## config.mk

```make
export PLATFORM = asap7
export DESIGN_NAME = dbi_rx_decoder
export DESIGN_NICKNAME = d
export VERILOG_FILES = /design/src/rtl/dbi_pkg.sv /design/src/rtl/dbi_zero_count.sv /design/src/rtl/dbi_rx_decoder.sv
export SDC_FILE = /design/constraint.sdc
export NUM_CORES = 1
export LEC_CHECK = 0
export BUFFER_PORTS_ARGS = -buffer_cell BUFx3_ASAP7_75t_R
export CAP_MARGIN = 20
export CORE_MARGIN = 1
export CORE_UTILIZATION = 58
export CORNER = BC
export DETAILED_ROUTE_END_ITERATION = 7
export PLACE_DENSITY = 0.82
export SYNTH_ARGS = -nofsm -noshare
export SYNTH_HDL_FRONTEND = slang
export SYNTH_SLANG_ARGS = --single-unit
```

## constraint.sdc

```tcl
# times in ps, capacitances in fF
create_clock -name clk -period 380 [get_ports clk]
set_input_delay 38 -clock clk [delete_from_list [all_inputs] [get_ports clk]]
set_output_delay 38 -clock clk [all_outputs]
set_load 1 [all_outputs]
```

## src/rtl/dbi_pkg.sv

```systemverilog
// Shared definitions for the DC-DBI lane logic: default geometry, zero-count limit,
// receive FSM encoding and DBI_n polarity.
package dbi_pkg;
  localparam int DBI_DATA_W     = 8;
  localparam int DBI_BURST_LEN  = 8;
  localparam int DBI_ZERO_LIMIT = (DBI_DATA_W + 1) / 2;

  localparam logic DBI_INVERTED = 1'b0;

  typedef enum logic {
    IDLE    = 1'b0,
    COLLECT = 1'b1
  } rx_state_e;
endpackage

```

## src/rtl/dbi_zero_count.sv

```systemverilog
// Zero-popcount over W lane lines; flags when the zero count exceeds LIMIT.
module dbi_zero_count #(
  parameter int W     = 9,
  parameter int LIMIT = 4
) (
  input  logic [W-1:0] lines,
  output logic         over_limit
);
  localparam int ZW = $clog2(W + 1);

  logic [ZW-1:0] zeros;

  always_comb begin
    zeros = '0;
    for (int i = 0; i < W; i++) zeros = zeros + ZW'(!lines[i]);
  end

  assign over_limit = zeros > ZW'(LIMIT);
endmodule

```

## src/rtl/dbi_rx_decoder.sv

```systemverilog
// DC-DBI receive decoder: un-inverts flagged beats, assembles bursts into a
// valid/ready output register and reports DBI-rule and framing faults.
module dbi_rx_decoder
  import dbi_pkg::*;
#(
  parameter int DATA_W    = DBI_DATA_W,
  parameter int BURST_LEN = DBI_BURST_LEN,
  parameter int CNT_W     = 16
) (
  input  logic                        clk,
  input  logic                        rst_n,
  input  logic                        beat_valid,
  input  logic                        burst_start,
  input  logic [DATA_W-1:0]           dq_in,
  input  logic                        dbi_n_in,
  output logic [DATA_W*BURST_LEN-1:0] rx_data,
  output logic                        rx_valid,
  input  logic                        rx_ready,
  output logic                        dbi_viol,
  output logic                        frame_err,
  output logic                        overflow,
  output logic [CNT_W-1:0]            inv_count,
  output logic [CNT_W-1:0]            viol_count
);
  localparam int IDX_W      = $clog2(BURST_LEN);
  localparam int ZERO_LIMIT = (DATA_W + 1) / 2;

  rx_state_e                         state;
  logic [IDX_W-1:0]                  beat_idx;
  logic [BURST_LEN-1:0][DATA_W-1:0]  coll_buf;
  logic                              done_q;

  logic [DATA_W-1:0] beat_data;
  logic              beat_inv;
  logic              beat_viol;
  logic              beat_store;

  assign beat_inv   = dbi_n_in == DBI_INVERTED;
  assign beat_data  = beat_inv ? ~dq_in : dq_in;
  // Orphan beats in IDLE are discarded and therefore not counted as inverted.
  assign beat_store = beat_valid && (burst_start || state == COLLECT);

  dbi_zero_count #(.W(DATA_W + 1), .LIMIT(ZERO_LIMIT)) u_zero_count (
    .lines      ({dbi_n_in, dq_in}),
    .over_limit (beat_viol)
  );

  always_ff @(posedge clk) begin
    if (!rst_n) begin
      state      <= IDLE;
      beat_idx   <= '0;
      coll_buf   <= '0;
      done_q     <= 1'b0;
      dbi_viol   <= 1'b0;
      frame_err  <= 1'b0;
      inv_count  <= '0;
      viol_count <= '0;
    end else begin
      done_q    <= 1'b0;
      dbi_viol  <= 1'b0;
      frame_err <= 1'b0;
      if (beat_valid) begin
        dbi_viol <= beat_viol;
        if (beat_viol && viol_count != '1) viol_count <= viol_count + CNT_W'(1);
        if (beat_store && beat_inv && inv_count != '1) inv_count <= inv_count + CNT_W'(1);
        if (burst_start) begin
          // A start mid-burst drops the partial burst and restarts at beat 0.
          frame_err   <= state == COLLECT;
          coll_buf[0] <= beat_data;
          beat_idx    <= IDX_W'(1);
          state       <= COLLECT;
        end else if (state == IDLE) begin
          frame_err <= 1'b1;
        end else begin
          coll_buf[beat_idx] <= beat_data;
          if (beat_idx == IDX_W'(BURST_LEN - 1)) begin
            beat_idx <= '0;
            state    <= IDLE;
            done_q   <= 1'b1;
          end else begin
            beat_idx <= beat_idx + IDX_W'(1);
          end
        end
      end
    end
  end

  // Output stage runs one cycle behind completion so the collect buffer can
  // start the next burst on the very next beat.
  always_ff @(posedge clk) begin
    if (!rst_n) begin
      rx_data  <= '0;
      rx_valid <= 1'b0;
      overflow <= 1'b0;
    end else begin
      overflow <= 1'b0;
      if (done_q) begin
        if (!rx_valid || rx_ready) begin
          rx_data  <= coll_buf;
          rx_valid <= 1'b1;
        end else begin
          overflow <= 1'b1;
        end
      end else if (rx_valid && rx_ready) begin
        rx_valid <= 1'b0;
      end
    end
  end
endmodule
```

## asap7_excerpts/config.mk

```make
# From asap7/config.mk (excerpt)
# A value set with ?= is a default, which the design's own settings replace.
export DONT_USE_CELLS          = *x1p*_ASAP7* *xp*_ASAP7*
export DONT_USE_CELLS          += SDF* ICG*
export PLACE_DENSITY ?= 0.60
export MIN_ROUTING_LAYER       ?= M2
export MIN_CLK_ROUTING_LAYER   ?= M4
export MAX_ROUTING_LAYER       ?= M7
```

## asap7_excerpts/tech.lef

```lef
# From asap7/lef/asap7_tech_1x_201209.lef (excerpt)
LAYER M2
  TYPE ROUTING ;
  DIRECTION HORIZONTAL ;
  WIDTH 0.018 ;
  PITCH 0.045 0.036 ;
END M2
LAYER M3
  TYPE ROUTING ;
  DIRECTION VERTICAL ;
  PITCH 0.036 ;
  WIDTH 0.018 ;
END M3
LAYER M4
  TYPE ROUTING ;
  DIRECTION HORIZONTAL ;
  PITCH 0.048 ;
  WIDTH 0.024 ;
END M4
LAYER M5
  TYPE ROUTING ;
  DIRECTION VERTICAL ;
  PITCH 0.048 ;
  WIDTH 0.024 ;
END M5
LAYER M6
  TYPE ROUTING ;
  DIRECTION HORIZONTAL ;
  PITCH 0.064 ;
  WIDTH 0.032 ;
END M6
LAYER M7
  TYPE ROUTING ;
  DIRECTION VERTICAL ;
  PITCH 0.064 ;
  WIDTH 0.032 ;
  TYPE ROUTING ;
  DIRECTION VERTICAL ;
END M7
# From asap7/lef/asap7sc7p5t_28_R_1x_220121a.lef (excerpt)
SITE asap7sc7p5t
  CLASS CORE ;
  SIZE 0.054 BY 0.270 ;
END asap7sc7p5t
```

## asap7_excerpts/setRC.tcl

```tcl
# From asap7/setRC.tcl (excerpt)
# Resistance in kohm and capacitance in fF, per um of wire. Final timing uses extracted values instead.
set_layer_rc -layer M2 -resistance 4.62311E-02 -capacitance 1.84542E-01
set_layer_rc -layer M3 -resistance 3.63251E-02 -capacitance 1.53955E-01
set_layer_rc -layer M4 -resistance 2.03083E-02 -capacitance 1.89434E-01
set_layer_rc -layer M5 -resistance 1.93005E-02 -capacitance 1.71593E-01
set_layer_rc -layer M6 -resistance 1.18619E-02 -capacitance 1.76146E-01
set_layer_rc -layer M7 -resistance 1.25311E-02 -capacitance 1.47030E-01
set_wire_rc -signal -resistance 3.23151E-02 -capacitance 1.73323E-01
set_wire_rc -clock -resistance 5.13971E-02 -capacitance 1.44549E-01
```

## asap7_excerpts/cells.lib

```liberty
/* Excerpt of the cell library that the flow read, with its values unchanged. It holds, for a
   selection of cell families, the type with the most total area after synthesis (run 1). Some cells
   of the worst setup path after synthesis (run 1) are included. Some of that path's arcs have their
   delay table, in full. Of an arc's conditions, only those that set its delay on the path are kept.
   All files have the units and conditions of the first. Everything else is left out. */
/* asap7/lib/NLDM/asap7sc7p5t_AO_RVT_FF_nldm_211120.lib.gz */
library (asap7sc7p5t_AO_RVT_FF_nldm_211120) {
  delay_model : table_lookup;
  capacitive_load_unit (1,ff);
  leakage_power_unit : "1pW";
  time_unit : "1ps";
  voltage_unit : "1V";
  input_threshold_pct_fall : 50;
  input_threshold_pct_rise : 50;
  nom_temperature : 0;
  nom_voltage : 0.77;
  output_threshold_pct_fall : 50;
  output_threshold_pct_rise : 50;
  slew_lower_threshold_pct_fall : 10;
  slew_lower_threshold_pct_rise : 10;
  slew_upper_threshold_pct_fall : 90;
  slew_upper_threshold_pct_rise : 90;
  operating_conditions (PVT_0P77V_0C) {
    process : 1;
    temperature : 0;
    voltage : 0.77;
  }
  lu_table_template (delay_template_7x7_x1) {
    variable_1 : input_net_transition;
    variable_2 : total_output_net_capacitance;
  }
  cell (AO211x2_ASAP7_75t_R) {
    area : 0.23328;
    pin (Y) {
      direction : output;
      function : "(A1 * A2) + (B) + (C)";
      max_capacitance : 92.16;
      timing () {
        related_pin : "A1";
        timing_sense : positive_unate;
        timing_type : combinational;
        cell_rise (delay_template_7x7_x1) {
          index_1 ("5, 10, 20, 40, 80, 160, 320");
          index_2 ("1.44, 2.88, 5.76, 11.52, 23.04, 46.08, 92.16");
          values ( \
            "20.6643, 23.3756, 27.951, 36.0845, 51.555, 82.0846, 142.919", \
            "21.9543, 24.679, 29.2505, 37.3836, 52.8594, 83.3849, 144.219", \
            "24.9326, 27.627, 32.1979, 40.3299, 55.8024, 86.3276, 147.162", \
            "30.0757, 32.8025, 37.4103, 45.5674, 61.0224, 91.549, 152.391", \
            "37.5559, 40.2999, 44.9168, 53.1337, 68.7314, 99.3208, 160.133", \
            "48.0627, 51.0278, 55.7505, 63.9473, 79.4922, 110.321, 171.168", \
            "63.0897, 66.408, 71.4269, 79.835, 95.2807, 125.845, 187.06" \
          );
        }
      }
    }
    pin (A1) {
      direction : input;
      capacitance : 0.99904;
    }
    pin (A2) {
      direction : input;
      capacitance : 0.946684;
    }
    pin (B) {
      direction : input;
      capacitance : 0.903784;
    }
    pin (C) {
      direction : input;
      capacitance : 0.944065;
    }
  }
}
/* asap7/lib/NLDM/asap7sc7p5t_INVBUF_RVT_FF_nldm_220122.lib.gz */
library (asap7sc7p5t_INVBUF_RVT_FF_nldm_211120) {
  lu_table_template (delay_template_7x7_x1) {
    variable_1 : input_net_transition;
    variable_2 : total_output_net_capacitance;
  }
  cell (BUFx3_ASAP7_75t_R) {
    area : 0.08748;
    pin (Y) {
      direction : output;
      function : "A";
      max_capacitance : 92.16;
      timing () {
        related_pin : "A";
        timing_sense : positive_unate;
        timing_type : combinational;
        cell_rise (delay_template_7x7_x1) {
          index_1 ("5, 10, 20, 40, 80, 160, 320");
          index_2 ("1.44, 2.88, 5.76, 11.52, 23.04, 46.08, 92.16");
          values ( \
            "11.5991, 13.2707, 16.1685, 21.4832, 31.7658, 52.1587, 92.8633", \
            "13.1278, 14.7776, 17.6644, 22.9715, 33.2555, 53.6453, 94.3518", \
            "15.8255, 17.495, 20.3944, 25.6585, 35.9459, 56.3511, 97.0527", \
            "19.397, 21.1285, 24.0605, 29.4169, 39.6587, 60.0748, 100.767", \
            "24.01, 25.8579, 28.8689, 34.2457, 44.549, 64.9698, 105.804", \
            "29.7434, 31.8028, 35.0564, 40.4207, 50.6544, 71.1613, 111.883", \
            "36.184, 38.5544, 42.1955, 48.0169, 58.3653, 78.6883, 119.356" \
          );
        }
      }
    }
    pin (A) {
      direction : input;
      capacitance : 0.693513;
    }
  }
  cell (INVx1_ASAP7_75t_R) {
    area : 0.04374;
    leakage_power () {
      value : 32.6162;
    }
    pin (Y) {
      direction : output;
      function : "!A";
      max_capacitance : 46.08;
    }
    pin (A) {
      direction : input;
      capacitance : 0.683716;
    }
  }
}
/* asap7/lib/NLDM/asap7sc7p5t_OA_RVT_FF_nldm_211120.lib.gz */
library (asap7sc7p5t_OA_RVT_FF_nldm_211120) {
  cell (OA211x2_ASAP7_75t_R) {
    area : 0.11664;
    leakage_power () {
      value : 109.87;
    }
    pin (Y) {
      direction : output;
      function : "(A1 * B * C) + (A2 * B * C)";
      max_capacitance : 92.16;
    }
    pin (A1) {
      direction : input;
      capacitance : 0.541166;
    }
    pin (A2) {
      direction : input;
      capacitance : 0.570419;
    }
    pin (B) {
      direction : input;
      capacitance : 0.437017;
    }
    pin (C) {
      direction : input;
      capacitance : 0.447261;
    }
  }
}
/* asap7/lib/NLDM/asap7sc7p5t_SIMPLE_RVT_FF_nldm_211120.lib.gz */
library (asap7sc7p5t_SIMPLE_RVT_FF_nldm_250407) {
  lu_table_template (delay_template_7x7) {
    variable_1 : input_net_transition;
    variable_2 : total_output_net_capacitance;
  }
  cell (FAx1_ASAP7_75t_R) {
    area : 0.20412;
    pin (CON) {
      direction : output;
      function : "(!A * !B) + (!A * !CI) + (!B * !CI)";
      max_capacitance : 46.08;
    }
    pin (SN) {
      direction : output;
      function : "(A * B * !CI) + (A * !B * CI) + (!A * B * CI) + (!A * !B * !CI)";
      max_capacitance : 46.08;
      timing () {
        related_pin : "CON";
        timing_sense : negative_unate;
        timing_type : combinational_fall;
        when : "(A * B * !CI)";
        cell_fall (delay_template_7x7) {
          index_1 ("5, 10, 20, 40, 80, 160, 320");
          index_2 ("0.72, 1.44, 2.88, 5.76, 11.52, 23.04, 46.08");
          values ( \
            "7.15194, 9.48993, 14.0492, 23.0792, 41.0455, 76.9459, 148.735", \
            "8.70379, 11.0591, 15.6481, 24.691, 42.6825, 78.641, 150.401", \
            "10.9948, 13.9784, 18.8342, 27.9217, 45.9407, 81.909, 153.672", \
            "13.8285, 17.8343, 24.2401, 34.3816, 52.4539, 88.3954, 160.232", \
            "17.2182, 22.5335, 31.1232, 44.5893, 65.3944, 101.455, 173.248", \
            "21.0474, 28.0809, 39.5553, 57.6479, 85.2604, 127.301, 199.539", \
            "24.6668, 33.987, 49.1395, 73.3389, 110.231, 166.331, 251.124" \
          );
        }
      }
    }
    pin (A) {
      direction : input;
      capacitance : 2.04328;
    }
    pin (B) {
      direction : input;
      capacitance : 2.24198;
    }
    pin (CI) {
      direction : input;
      capacitance : 1.65129;
    }
  }
  cell (NAND2x1_ASAP7_75t_R) {
    area : 0.08748;
    cell_leakage_power : 73.0228;
    leakage_power () {
      value : 73.0228;
    }
    pin (Y) {
      direction : output;
      function : "(!A) + (!B)";
      max_capacitance : 46.08;
    }
    pin (A) {
      direction : input;
      capacitance : 1.07898;
    }
    pin (B) {
      direction : input;
      capacitance : 1.08055;
    }
  }
}
/* asap7/lib/NLDM/asap7sc7p5t_SEQ_RVT_FF_nldm_220123.lib */
library (asap7sc7p5t_SEQ_RVT_FF_nldm_220123) {
  cell (DFFHQNx1_ASAP7_75t_R) {
    area : 0.2916;
    leakage_power () {
      value : 150.698;
    }
    pin (QN) {
      direction : output;
      function : "IQN";
      max_capacitance : 46.08;
    }
    pin (CLK) {
      direction : input;
      capacitance : 0.52201;
    }
    pin (D) {
      direction : input;
      capacitance : 0.62135;
    }
    ff (IQN,IQNN) {
      clocked_on : "CLK";
      next_state : "!D";
    }
  }
}
```

**Use of the excerpt's cells after synthesis (run 1)**

Instances and area:

| cell | count | total area (µm²) |
|---|---|---|
| DFFHQNx1 | 169 | 49.280 |
| OA211x2 | 135 | 15.746 |
| NAND2x1 | 148 | 12.947 |
| INVx1 | 114 | 4.986 |
| FAx1 | 2 | 0.408 |
| BUFx3 | 3 | 0.262 |
| AO211x2 | 1 | 0.233 |
| other types (28) | 198 | 19.129 |
| total | 770 | 102.993 |

**Cell delays on the worst setup path before layout (run 1)**

No wires, ideal clock.

- Path type: input to register
- Input arrival: 38.0 ps

Arc by arc:

| cell | pins | edges | slew at the input (ps) | load capacitance (fF) | arc delay (ps) |
|---|---|---|---|---|---|
| BUFx3 | A->Y | rise->rise | 0.0 | 9.83 | 18.4 |
| INVx1 | A->Y | rise->fall | 22.6 | 2.67 | 14.3 |
| FAx1 | B->CON | fall->rise | 17.9 | 3.18 | 31.7 |
| FAx1 | CON->SN | rise->fall | 51.3 | 1.65 | 20.2 |
| FAx1 | CI->CON | fall->rise | 31.5 | 0.68 | 20.7 |
| INVx1 | A->Y | rise->fall | 29.9 | 4.18 | 20.0 |
| MAJx2 | B->Y | fall->fall | 26.3 | 2.46 | 28.4 |
| OAI21x1 | B->Y | fall->rise | 12.2 | 0.98 | 6.7 |
| AO211x2 | A1->Y | rise->rise | 12.6 | 6.10 | 30.5 |
| BUFx2 | A->Y | rise->rise | 22.9 | 7.88 | 26.9 |
| AO21x1 | A1->Y | rise->rise | 26.4 | 0.65 | 15.0 |
| AND3x1 | C->Y | rise->rise | 7.7 | 0.62 | 17.1 |

- Arrival time: 287.8 ps
- Data required time: 364.7 ps
- Setup slack: 76.8 ps

==> flow_metrics.tcl, run 1 <==
set metrics [dict create \
    status "finished, final reports clean" \
    cts_buffers 17 \
    syn_nets 786 \
    dr.pass1.iters 3 \
    vias_per_cell 7.20 \
    worstPathArrival_ps 329 \
    final-seq-area_sq_um 49.3 \
    synthArstFlopShare_pct 0 \
    synth_compound_area_share_pct 19.3 \
    layout-drive-gt1-share_pct 37.8 \
    worst_pin_slew_ps 183 \
    port_buffers 113 \
    ys_seq_area_share_pct 47.8 \
    dpl_cell_area_sq_um 112 \
    power_leakage_nw 84.0 \
    drt.antenna.violating_nets 0 \
    drt_iter0_drc 262 \
    final_cell_mix "DFFHQNx1 (169), NAND2x1 (148), OA211x2 (135)" \
    timing.fmax_mhz 3590 \
    cts_max_level 4 \
    setup_viol 0 \
    antennaDiodeCount 0 \
    cts_tree "built" \
    critPathMaxFanout 28 \
    grt_max_degree 87 \
    hold-worst-slack_ps 7.74 \
    clock_path_buffers 2 \
    grt_pass1_vias 6482 \
    synth_ff_type "DFFHQNx1" \
    synth_simple_gate_area_share_pct 21.2 \
    design_area_sq_um 119 \
    wl_m2_um 698 \
    p_seq_share_pct 46.2 \
    yosysUniqueCellTypes 35 \
    synth_xor_area_share_pct 2.04 \
    wl_per_cell_um 1.94 \
    comb_power_share_pct 5.9 \
    cts-root-buf "BUFx4" \
    netlist_instances 770 \
    multi_input_area_sq_um 44.6 \
    grt_pass1_wl_mm 2.99 \
    fillers 890 \
    layout_commonest_cell "DFFHQNx1" \
    clock-sinks 169 \
    boundaryPins 114 \
    syn_area_per_cell_sq_um 0.134 \
    p_clk_share_pct 48.0 \
    vias 6929 \
    hold_class "input pin to flop" \
    cp-start-kind "input pin" \
    core_sq_um 176 \
    synth_comb_area_leader "simple AND/OR/NAND/NOR gates" \
    clk_latency_ps 64 \
    final_util_pct 67.5 \
    clkTransAtPathRegs_ps 12 \
    wirelength_mm 1.87 \
    num_rows 49 \
    start_util_pct 58.6 \
    place.gp.congestion 0.559 \
    critPathCaptureType "flop" \
    overflow 0 \
    slew_violations 0 \
    wl_m3_um 925 \
    intPower_mw 1.16 \
    swShare_pct 21.7 \
    yosys_warnings 1 \
    power.switching_mw 0.321 \
    syn_area_sq_um 103 \
    hold_viol_final 0 \
    dpl.hpwl_mm 1.25 \
    final_nets 867 \
    syn2layout_area_growth_pct 15.1 \
    drv_cap 0 \
    dieArea_sq_um 235 \
    drc 0 \
    period_minus_slack_ps 279 \
    die_width_um 15.3 \
    timing.setup.tns_ps 0 \
    peakVddDrop_mv 3.86 \
    dieHeight_um 15.3 \
    clock-skew-final_ps 5.04 \
    grt.total_usage_pct 9.79 \
    critPathRequiredTime_ps 431 \
    rsz0062_at_grt "false" \
    finalCritPeriodShare_pct 73.3 \
    max-slew-margin-rel_pct 42.8 \
    pwr_density_cell_mw_per_mm2 12500 \
    dr_wl_m4_um 172 \
    crit_type "input pin to flop" \
    synth_fa_ha_area_share_pct 0.651 \
    synth_seq_cells 169 \
]
worst paths after layout:
check                                     from             end  slack, ps  cells past startpoint
worst max-delay path                  dbi_n_in  viol_count[14]        101                     10
worst min-delay path               burst_start           state          8                      3
worst min register to register  viol_count[13]  viol_count[13]         47                      1
worst max register to register    inv_count[0]   inv_count[10]        119                      6
per-layer routing:
metal	share of wire, %	GRT usage [%]	up-vias
M2	37	21.7	3747
M4	9.2	3.61	81
M7	0	0	-
M3	50	19.4	371
M1	-	-	2730
M6	0	0	0
M5	3.8	3.26	0
synthesized netlist by cell type, types with 2 or more instances:
cell type / n / area [sq um]
AND2x2: 4 / 0.350
AND3x1: 29 / 2.54
AND4x1: 7 / 0.714
AND5x1: 5 / 0.583
AO21x1: 14 / 1.22
AOI21x1: 2 / 0.233
BUFx2: 52 / 3.79
BUFx3: 3 / 0.262
DFFHQNx1: 169 / 49.3
FAx1: 2 / 0.408
INVx1: 114 / 4.99
MAJx2: 2 / 0.262
NAND2x1: 148 / 12.9
NOR2x1: 10 / 0.875
OA211x2: 135 / 15.7
OA21x2: 8 / 0.816
OAI21x1: 10 / 1.17
OR2x2: 7 / 0.612
OR3x1: 9 / 0.787
OR4x1: 13 / 1.33
OR4x2: 3 / 0.350
XNOR2x2: 10 / 1.60
XOR2x2: 2 / 0.321
kinds of logic after synthesis:
logic type | after synthesis
buffers and inverters | 170
flip-flops | 169
adder cells (fa/ha/maj) | 4
XOR/XNOR | 13
AO/OA/AOI/OAI | 173
AND/OR/NAND/NOR | 241
critical path, cell delays in order:
cell     delay (ps)
BUFx3            19
INVx1            17
FAx1             57
FAx1             23
INVx1            22
MAJx2            30
OAI21x1           7
AO211x2          56
AND3x1           31
OA211x2          21
final cells by class:
cell class | count | area share, %
Tap cell | 98 | 2.41
Inverter | 114 | 4.21
Clock buffer | 27 | 5.03
Multi-Input combinational cell | 431 | 37.6
Timing Repair Buffer | 118 | 8.83
Clock inverter | 5 | 0.344
Sequential cell | 169 | 41.6
power by group through the flow:
stage               Clock, mW  Sequential [mW]  Combinational, mW
global route            0.732            0.684             0.0907
CTS                     0.713            0.685             0.0864
finish                  0.711            0.684             0.0868
floorplan                   0            0.705             0.0725
global placement            0            0.706             0.0838
detailed placement          0            0.706             0.0857
stage by stage:
step	setup WS, ps	power (mW)	instances
after global routing	96.3	1.51	962
final	101	1.48	962
after detailed placement	38.0	0.791	928
after global placement	52.5	0.789	928
after CTS	106	1.48	962
after floorplan	76.8	0.778	770
state kept, by name (all words and copies together) (netlist names):
signal      flops
rx_data        64
viol_count     16
frame_err       1
done_q          1
beat_idx        3
state           1
rx_valid        1
inv_count      16
coll_buf       64
dbi_viol        1
overflow        1
what timing repair did:
| action | CTS | global route |
|---|---|---|
| endpoints found under the hold margin | 2 | 0 |
| setup buffers | 0 | 0 |
| hold buffers | 2 | 0 |
| gates resized for setup | 0 | 0 |
(Power assumes the default switching activity.)
==> run 2: changes to the inputs <==
==> constraint.sdc (replaced) <==
# times in ps, capacitances in fF
create_clock -name clk -period 260 [get_ports clk]
set_input_delay 26 -clock clk [delete_from_list [all_inputs] [get_ports clk]]
set_output_delay 26 -clock clk [all_outputs]
set_load 1 [all_outputs]
==> run 2 against run 1 <==
  * Largest cell class unchanged
  * First-iteration DRC count down 23%
  * Sequential power up 46%
  * Combinational power up 64%
  * Count of clock-buffer cells in the layout unchanged
  * Worst hold slack worse by 0.13 ps
  * Power up 49%
  * Setup slack worse by 86 ps
  * Routed wire length up 2.5%
  * Clock skew up 0.42 ps
  * Non-clock buffer count up 19
  * Die area unchanged
  * Clock power up 49%
==> flow_metrics.tcl, run 2 (synthesis results as in run 1) <==
set metrics [dict create \
    grt_max_degree 67 \
    boundaryPins 114 \
    setup_viol 0 \
    critPathCaptureType "flop" \
    drt.antenna.violating_nets 0 \
    finalCritPeriodShare_pct 94.0 \
    dr.pass1.iters 4 \
    wl_per_cell_um 1.95 \
    cp_top_family "simple AND/OR/NAND/NOR gates" \
    hold_class "input pin to flop" \
    peakVddDrop_mv 6.45 \
    power_leakage_nw 86.2 \
    grt.total_usage_pct 10.0 \
    critPathMaxStageDelay_ps 49 \
    vias_per_cell 7.18 \
    top_regs "coll_buf: 64 flops, rx_data: 64 flops" \
    worst_pin_slew_ps 106 \
    clock-sinks 169 \
    layout-drive-gt1-share_pct 39.2 \
    status "finished, final reports clean" \
    pwr_density_cell_mw_per_mm2 18300 \
    port_buffers 113 \
    final_nets 886 \
    dpl.hpwl_mm 1.31 \
    wirelength_mm 1.91 \
    rsz0062_at_grt "false" \
    cts-root-buf "BUFx4" \
    slew_violations 0 \
    vias 7032 \
    cts_max_level 4 \
    place.gp.congestion 0.578 \
    timing.fmax_mhz 4090 \
    cts_buffers 17 \
    antennaDiodeCount 0 \
    worstPathArrival_ps 299 \
    cp_slowest_cell "OR5x2" \
    drc 0 \
    clock_path_buffers 2 \
    grt_pass1_wl_mm 3.03 \
    wl_m2_um 711 \
    timing.setup.tns_ps 0 \
    cp_num_buf_inv 0 \
    start_util_pct 58.6 \
    layout_commonest_cell "DFFHQNx1" \
    num_rows 49 \
    core_sq_um 176 \
    wl_m3_um 960 \
    clk_latency_ps 64 \
    drt_iter0_drc 202 \
    critPathRequiredTime_ps 314 \
    cp-start-kind "flop" \
    period_minus_slack_ps 244 \
    total_power_mw 2.20 \
    final_cell_mix "DFFHQNx1 (169), NAND2x1 (148), OA211x2 (135)" \
    final_util_pct 68.6 \
    max-slew-margin-rel_pct 66.8 \
    cts_tree "built" \
    clock-skew-final_ps 5.47 \
    dieHeight_um 15.3 \
    grt_pass1_vias 6562 \
    drv_cap 0 \
    path_cells "OR4x2 -> OR5x2 -> OAI21x1 -> OR3x1 -> XNOR2x2 -> AND2x2" \
    critPathMaxFanout 12 \
    clkTransAtPathRegs_ps 14 \
    cts_setup_buffers 0 \
    dr_wl_m4_um 177 \
    overflow 0 \
    hold_viol_final 0 \
    crit_type "flop to flop" \
    dieArea_sq_um 235 \
    post_cts_resized 0 \
    syn2layout_area_growth_pct 17.0 \
    die_width_um 15.3 \
    hold_buffers 4 \
]
-- run 2: worst register-to-register path: stages (launching register included) --
cell,delay [ps]
DFFHQNx1,42
OR4x2,40
OR5x2,49
OAI21x1,39
OR3x1,29
XNOR2x2,24
AND2x2,14
-- run 2: area by class of cell --
type	count	area, sq um
Fill cell	862	55.3
Sequential cell	169	49.3
Multi-Input combinational cell	431	44.6
Timing Repair Buffer	137	12.3
Clock buffer	27	6.12
Inverter	114	5.00
Tap cell	98	2.86
Clock inverter	4	0.365
-- run 2: report_power, final --
part | leakage, nW | internal [mW] | switching [mW] | total [mW]
Clock | 6.21 | 0.677 | 0.383 | 1.06
Combinational | 52.1 | 0.0577 | 0.0844 | 0.142
Sequential | 27.8 | 0.993 | 0.00709 | 1.00
-- run 2: worst paths after layout --
path	from	to	slack (ps)	depth (start not counted)
max	inv_count[3]	inv_count[10]	16	6
min reg2reg	done_q	overflow	50	2
max reg2reg	inv_count[3]	inv_count[10]	16	6
min	rx_ready	overflow	8	5
-- run 2: metrics by stage --
| step | cells | worst slack [ps] | area [sq um] | hold WS [ps] |
|---|---|---|---|---|
| floorplan | 770 | -6.15 | 103 | 35.6 |
| global placement | 945 | -25.1 | 114 | 45.7 |
| detailed placement | 945 | -35.7 | 114 | 47.0 |
| CTS | 980 | 18.1 | 120 | 6.94 |
| global route | 980 | 11.7 | 120 | 7.19 |
| finish | 980 | 15.6 | 120 | 7.61 |
-- run 2: routing by layer --
layer  part of all wire (%)  GRT usage, %
M2                       37          22.3
M3                       50          20.3
M4                      9.3          3.08
M5                      3.3          3.17
M6                        0             0
M7                        0             0
==> run 3: changes to the inputs <==
--- a/config.mk
+++ b/config.mk
@@ -12,6 +12,7 @@
 export CORNER = BC
 export DETAILED_ROUTE_END_ITERATION = 7
 export PLACE_DENSITY = 0.82
+export SETUP_SLACK_MARGIN = 30.0
 export SYNTH_ARGS = -nofsm -noshare
 export SYNTH_HDL_FRONTEND = slang
 export SYNTH_SLANG_ARGS = --single-unit
==> run 3 against run 2 <==
  * Via count up 0.80%
  * Cell area up 1.4%
  * Non-clock buffer count up 14
  * Critical path type unchanged
  * Largest cell class unchanged
==> flow_metrics.tcl, run 3 (synthesis results as in run 1) <==
set metrics [dict create \
    vias_per_cell 7.12 \
    layout_commonest_cell "DFFHQNx1" \
    critPathRequiredTime_ps 312 \
    fillers 828 \
    grt_max_degree 56 \
    grt.total_usage_pct 9.80 \
    die_width_um 15.3 \
    clkTransAtPathRegs_ps 15 \
    drc 0 \
    pwr_density_cell_mw_per_mm2 18300 \
    period_minus_slack_ps 228 \
    cp-start-kind "flop" \
    reg2reg_depth 6 \
    top_regs "coll_buf: 64 flops, rx_data: 64 flops" \
    port_buffers 113 \
    layout.cells.non_filler 995 \
    startpoint "inv_count[9]" \
    dpl_cell_area_sq_um 114 \
    layout_setup_ws_ps 32.2 \
    drv_cap 0 \
    boundaryPins 114 \
    clock_path_buffers 2 \
    start_util_pct 58.6 \
    final_cell_mix "DFFHQNx1 (169), NAND2x1 (148), BUFx3 (141)" \
    status "finished, final reports clean" \
    cts_tree "built" \
    clk_latency_ps 63 \
    worst_pin_slew_ps 132 \
    hold_viol_final 0 \
    peakVddDrop_mv 6.21 \
    place.gp.congestion 0.567 \
    cts-root-buf "BUFx4" \
    timing.fmax_mhz 4390 \
    drt_iter0_drc 224 \
    overflow 0 \
    final-seq-area_sq_um 49.3 \
    wirelength_mm 1.90 \
    critPathMaxFanout 5 \
    dp_slack_ps -32.1 \
    max-slew-margin-rel_pct 58.8 \
    dieArea_sq_um 235 \
    dr.pass1.iters 4 \
    power_leakage_nw 88.2 \
    drt.antenna.violating_nets 0 \
    syn2layout_area_growth_pct 18.6 \
    critPathCaptureType "flop" \
    final_nets 900 \
    num_rows 49 \
    clock-skew-final_ps 4.35 \
    vias 7088 \
    design_area_sq_um 122 \
    timing.rr.start "inv_count[9]" \
    dpl.hpwl_mm 1.33 \
    grt_pass1_wl_mm 2.98 \
    rsz0062_at_grt "true" \
    grt_pass1_vias 6481 \
    clock-sinks 169 \
    dieHeight_um 15.3 \
    endpoint "inv_count[15]" \
    core_sq_um 176 \
    worstPathArrival_ps 280 \
    hold_class "input pin to flop" \
    finalCritPeriodShare_pct 87.6 \
    wl_per_cell_um 1.91 \
    multi_input_area_sq_um 44.6 \
    reg2reg_setup_slack_ps 32 \
    crit_type "flop to flop" \
    antennaDiodeCount 0 \
    setup_viol 0 \
    slew_violations 0 \
    cts_max_level 4 \
    dp_cells 951 \
    cts_buffers 17 \
    timing.rr.end "inv_count[15]" \
    layout-drive-gt1-share_pct 40.4 \
    total_power_mw 2.24 \
]
[run 3: cell count changes in the layout (fill, tap and decap cells not counted)]
cell,change
OR3x1,-1
BUFx4f,+1
CKINVDCx5p33,+1
BUFx12,-2
BUFx3,+14
INVx5,+2
BUFx2,-1
INVx3,-1
BUFx24,+1
OR3x2,+1
[run 3: worst min path at each step]
stage / startpoint / endpoint / slack [ps] / cells past startpoint
after floorplan: rx_ready / overflow / 36 / 2
after global placement: viol_count[13] / viol_count[13] / 47 / 1
after detailed placement: viol_count[13] / viol_count[13] / 50 / 1
after CTS: burst_start / state / 5 / 4
after global routing: burst_start / state / 5 / 4
final: burst_start / state / 7 / 4
[run 3: worst max-delay path, cell delays in order, from the launching register on]
cell and delay (ps):
DFFHQNx1 45, OR5x1 35, OR5x2 47, OR4x1 32, OR3x2 30, OA21x2 21
NOR2x2 7
[run 3: power by group]
part	switching [mW]	internal (mW)	leakage, nW
clock	0.401	0.689	6.46
combinational	0.0860	0.0626	53.9
sequential	0.00701	0.992	27.8
total	0.494	1.74	88.2
[run 3: routing by layer]
metal / vias to the layer above / share of wire [%] / wire [um] / global-route usage, %
M3: 427 / 50 / 956 / 19.7
M2: 3776 / 37 / 696 / 21.7
M5: 0 / 3.6 / 68 / 3.17
M7: - / 0 / 0 / 0
M4: 87 / 9.6 / 182 / 3.27
M6: 0 / 0 / 0 / 0
M1: 2798 / - / - / -
[run 3: final cells by class]
class	count	area share, %
inverters	114	4.09
well taps	98	2.34
clock buffers	26	5.02
clock inverters	6	0.668
multi-input cells	431	36.5
flip-flops and latches	169	40.3
repair buffers	151	11.0
[run 3: repair_timing]
item / CTS / global route
hold endpoints to repair: 5 / 0
cloned: 0 / 1
pin swaps: 1 / 5
setup endpoints to repair: 6 / 14
hold buffers: 4 / 0
gates resized for setup: 1 / 1
setup buffers: 3 / 4
[run 3: metrics by stage]
stage	hold WS (ps)	setup TNS [ps]	util, %
detailed placement	49.8	-464	65.0
global route	5.26	0	69.5
CTS	5.43	0	69.2
finish	6.94	0	69.5
floorplan	35.6	-70.3	-
global placement	47.3	-317	65.0
